File: config.mk
export PLATFORM = ihp-sg13g2
export DESIGN_NAME = iob_axis_pack
export DESIGN_NICKNAME = d
export VERILOG_FILES = /design/src/rtl/iob_axis_pack.sv
export SDC_FILE = /design/constraint.sdc
export NUM_CORES = 1
export LEC_CHECK = 0
export CAP_MARGIN = 40
export CORE_UTILIZATION = 66
export DETAILED_ROUTE_END_ITERATION = 16
export DONT_BUFFER_PORTS = 1
export PLACE_DENSITY = 0.95
export RECOVER_POWER = 100
export SYNTH_ARGS = -nofsm -noshare
export SYNTH_HDL_FRONTEND = slang
export SYNTH_SLANG_ARGS = --single-unit
File: constraint.sdc
create_clock -name clk_i -period 3.45 [get_ports clk_i]
set_input_delay 0.345 -clock clk_i [delete_from_list [all_inputs] [get_ports clk_i]]
set_output_delay 0.345 -clock clk_i [all_outputs]
set_load 0.01 [all_outputs]
File: src/rtl/iob_axis_pack.sv
// Packs RATIO narrow AXI-Stream beats into one wide word, little-endian lanes.
// A tlast beat closes the word early with zero upper lanes.
module iob_axis_pack #(
  parameter int IN_W  = 8,
  parameter int OUT_W = 32
) (
  input  logic             clk_i,
  input  logic             arst_i,
  input  logic             cke_i,
  input  logic             rst_i,
  input  logic [IN_W-1:0]  axis_in_tdata_i,
  input  logic             axis_in_tvalid_i,
  input  logic             axis_in_tlast_i,
  output logic             axis_in_tready_o,
  output logic [OUT_W-1:0] axis_out_tdata_o,
  output logic             axis_out_tvalid_o,
  output logic             axis_out_tlast_o,
  input  logic             axis_out_tready_i,
  output logic [31:0]      word_cnt_o
);
  localparam int RATIO = OUT_W / IN_W;
  localparam int LW    = (RATIO > 1) ? $clog2(RATIO) : 1;

  logic [LW-1:0]    lane_q, lane_d;
  logic [OUT_W-1:0] acc_q, acc_d;
  logic [OUT_W-1:0] data_q, data_d;
  logic             valid_q, valid_d;
  logic             last_q, last_d;
  logic [31:0]      cnt_q, cnt_d;

  logic [OUT_W-1:0] beat_word;
  logic             in_fire, out_fire, complete;

  assign axis_in_tready_o  = ~valid_q | axis_out_tready_i;
  assign axis_out_tdata_o  = data_q;
  assign axis_out_tvalid_o = valid_q;
  assign axis_out_tlast_o  = last_q;
  assign word_cnt_o        = cnt_q;

  assign in_fire  = cke_i & axis_in_tvalid_i & axis_in_tready_o;
  assign out_fire = cke_i & valid_q & axis_out_tready_i;
  assign complete = in_fire & ((lane_q == LW'(RATIO - 1)) | axis_in_tlast_i);

  // Current beat placed in its lane, zeros elsewhere.
  always_comb begin
    beat_word = '0;
    for (int k = 0; k < RATIO; k++)
      if (lane_q == LW'(k)) beat_word[k*IN_W +: IN_W] = axis_in_tdata_i;
  end

  always_comb begin
    lane_d  = lane_q;
    acc_d   = acc_q;
    data_d  = data_q;
    valid_d = valid_q;
    last_d  = last_q;
    cnt_d   = cnt_q;
    if (cke_i) begin
      if (rst_i) begin
        lane_d  = '0;
        acc_d   = '0;
        data_d  = '0;
        valid_d = 1'b0;
        last_d  = 1'b0;
        cnt_d   = '0;
      end else begin
        if (out_fire) begin
          valid_d = 1'b0;
          cnt_d   = cnt_q + 32'd1;
        end
        // in_fire implies the output slot is empty or draining this cycle.
        if (complete) begin
          data_d  = acc_q | beat_word;
          valid_d = 1'b1;
          last_d  = axis_in_tlast_i;
          acc_d   = '0;
          lane_d  = '0;
        end else if (in_fire) begin
          acc_d  = acc_q | beat_word;
          lane_d = lane_q + LW'(1);
        end
      end
    end
  end

  always_ff @(posedge clk_i or posedge arst_i) begin
    if (arst_i) begin
      lane_q  <= '0;
      acc_q   <= '0;
      data_q  <= '0;
      valid_q <= 1'b0;
      last_q  <= 1'b0;
      cnt_q   <= '0;
    end else begin
      lane_q  <= lane_d;
      acc_q   <= acc_d;
      data_q  <= data_d;
      valid_q <= valid_d;
      last_q  <= last_d;
      cnt_q   <= cnt_d;
    end
  end
endmodule

==> metrics.md <==
| Metric | Value |
|---|---|
| CTS H-tree lvls | `4` |
| Layout Utilization | `70.00%` |
| Crit path time final | `1.870 ns` |
| Drt pass-1 iters | `5` |
| Highest Clock Rate | `534.7 MHz` |
| Reg2Reg Launch Point | `word_cnt_o[8]` |
| Root Buffer | `buf_4` |
| Initial antenna violation count | `0` |
| WHS | `0.1064 ns` |
| Max-Cap Viols | `0` |
| N_diodes | `0` |
| Post-DR wirelength/cell | `30.37 um` |
| Slew Viols, Final | `0` |
| I/O Pins | `82` |
| Slew Limit Headroom | `71.40%` |
| Synth area leader | `dfrbpq_1` |
| Sequential share of the synthesized area | `56.01%` |
| Mapped Area | `0.008747 mm2` |
| Post-DP HPWL | `12.42 mm` |
| Via count | `3,986` |
| Static Leak | `291.0 nW` |
| Post-CTS Hold Fix Bufs | `0` |
| Worst EP arrival | `2.09 ns` |
| Global-route wire length before repair | `26.09 mm` |
| Failing checks | `fanout limit` |
| Gr ovfl total | `0` |
| Ys flop type | `dfrbpq_1` |
| Most common cell in the netlist | `dfrbpq_1` |
| Worst skew pair latency | `0.34 ns` |
| Row cnt | `30` |
| Final setup viols | `0` |
| Vias in the first global route | `3,805` |
| # clock sinks | `100` |
| Period utilisation layout | `54.21%` |
| Maximum fanout along the worst path | `8` |
| WS Path Type | `reg2reg` |
| Metal2 usage | `27.09%` |
| Antenna viol nets, final | `0` |
| Post-CTS setup buffers | `0` |
| Metal3 global-route usage | `14.75%` |
| Global routing's busiest layer | `Metal2` |
| PostCTS Resize Cnt | `0` |
| CP Capture Type | `flip-flop` |
| Unrepaired setup endpoints after global routing | `false` |
| Clock-pin slew on the worst setup and hold paths | `0.04 ns` |
| Hold Violations, Final | `0` |
| Fin Clk Skew | `0.009867 ns` |
| Synthesized instance count | `515` |
| Worst Setup SP | `word_cnt_o[8]` |
| Final Wtd Congestion | `0.5200` |
| Pins over their fanout limit | `1` |
| Synth warn | `1` |
| Starting Density | `67.24%` |
| # nets final | `551` |
| Hold Path Class | `in2reg` |
| Number of synthesized register bits | `100` |
| Synth unique cells | `26` |
| Slew @ Worst Pin | `0.7172 ns` |
| I/O Buffers | `0` |
| Post-Syn Nets | `530` |
| Setup ws final | `1.580 ns` |
| Worst setup SP type | `flip-flop` |
| CP required | `3.67 ns` |
| DRC Markers | `0` |
| Area contributors post-synth | `dfrbpq_1 56%, a21oi_1 7.8%, a21o_1 5.4%, o21ai_1 4.5%, nor2_1 4.3%` |
| Die area | `0.02254 mm2` |
| Drt total wl | `16.58 mm` |
| Status | `finished with violations` |
| Layout area overhead | `4.107%` |
| Power per Cell Area | `266.0 mW/mm2` |
| Fraction of Metal4 tracks used by global routing | `0.4092%` |
| Initial DRC count | `383` |
| IR drop worst, VDD | `5895 uV` |
| N_taps | `0` |
| Hold_sp | `rst_i` |
| Chip Width | `150.1 um` |
| Top-area cell type share of the netlist area | `56.01%` |
| Fin Setup TNS | `0 ns` |
| Syn_area_per_cell | `16.98 um2` |
| Chip height | `150.1 um` |
| Maximum clock path buffer count | `2` |
| Layout cell share with drive strength beyond 1 | `3.297%` |
| Vias/cell | `7.300` |
| Top cells by count, synth | `100 x dfrbpq_1, 75 x a21oi_1, 52 x nor2_1` |
| Pin count of the biggest net entering global routing | `43` |
| Overall Global Routing Usage | `10.20%` |
| Core footprint | `0.01301 mm2` |
| Fillers | `583` |
| CTS tree | `built` |
| CTS buffer count | `17` |
| Dpl ws | `1.694 ns` |
==> power breakdown <==
part           total [mW]  internal [mW]  switching [mW]
clock               0.651          0.361           0.290
sequential           1.67           1.63          0.0302
combinational       0.107         0.0354          0.0712
total                2.42           2.03           0.391
==> path summary, 6_finish.rpt <==
check	to	slack [ns]	cells past startpoint
setup / recovery	word_cnt_o[20]	1.58	7
setup reg to reg	word_cnt_o[20]	1.58	7
hold reg to reg	acc_q[25]	0.29	2
max in group asynchronous	word_cnt_o[6]	2.33	5
hold / removal	lane_q[1]	0.11	1
min in group asynchronous	acc_q[17]	0.21	1
==> routing by layer <==
| metal | share of wire (%) | wire length [um] | up-vias |
|---|---|---|---|
| Metal2 | 51 | 8451 | 1843 |
| Metal5 | 0.16 | 27 | - |
| Metal3 | 43 | 7116 | 213 |
| Metal4 | 6.0 | 989 | 2 |
| Metal1 | - | - | 1928 |
==> layout by cell type (no fill, tap or decap), drive strengths merged <==
cell type,count
dfrbpq,100
a21oi,75
buf,66
nor2,52
nor3,45
o21ai,43
a21o,37
nand2,29
inv,27
nand3,22
nand4,9
nor4,8
a22oi,8
nor2b,6
xor2,6
nand2b,3
and3,3
and2,2
or3,2
and4,2
mux2,1
==> logic make-up after synthesis <==
logic type,share of synthesized area (%)
AOI/OAI and AO/OA,18.60
xor gates and xnor gates,0.9957
buffers and inverters,5.497
DFF,56.01
muxes,0.2074
and+or+nand+nor,18.69
==> flip-flops by register name (all words and copies together), names as in the netlist <==
signal	flops
axis_out_tvalid_o	1
axis_out_tlast_o	1
word_cnt_o	32
axis_out_tdata_o	32
lane_q	2
acc_q	32
==> per-stage QoR <==
stage	power, mW	instances	area, um2
2_1_floorplan	1.767	515	8747
3_3_place_gp	1.781	517	8704
3_5_place_dp	1.789	517	8704
4_1_cts	2.430	546	9161
5_1_grt	2.489	546	9106
6_report	2.423	546	9106
==> critical path, stage by stage, from the launching register on <==
cell      delay (ns)
dfrbpq_1        0.27
nand4_1         0.31
nor4_1          0.36
buf_1           0.21
buf_1           0.20
nand3_1         0.14
a21o_1          0.15
a21o_1          0.11
==> area by class of cell <==
type                       count  area, um2  share of cell area, %
multi-input combinational    353       3313                  36.38
sequential                   100       4899                  53.80
clock inverter                12      65.32                 0.7173
timing repair buffer          49      355.6                  3.905
clock buffer                  17      391.9                  4.304
inverter                      15      81.65                 0.8966
Note: power is estimated with default switching activity, not from simulation.
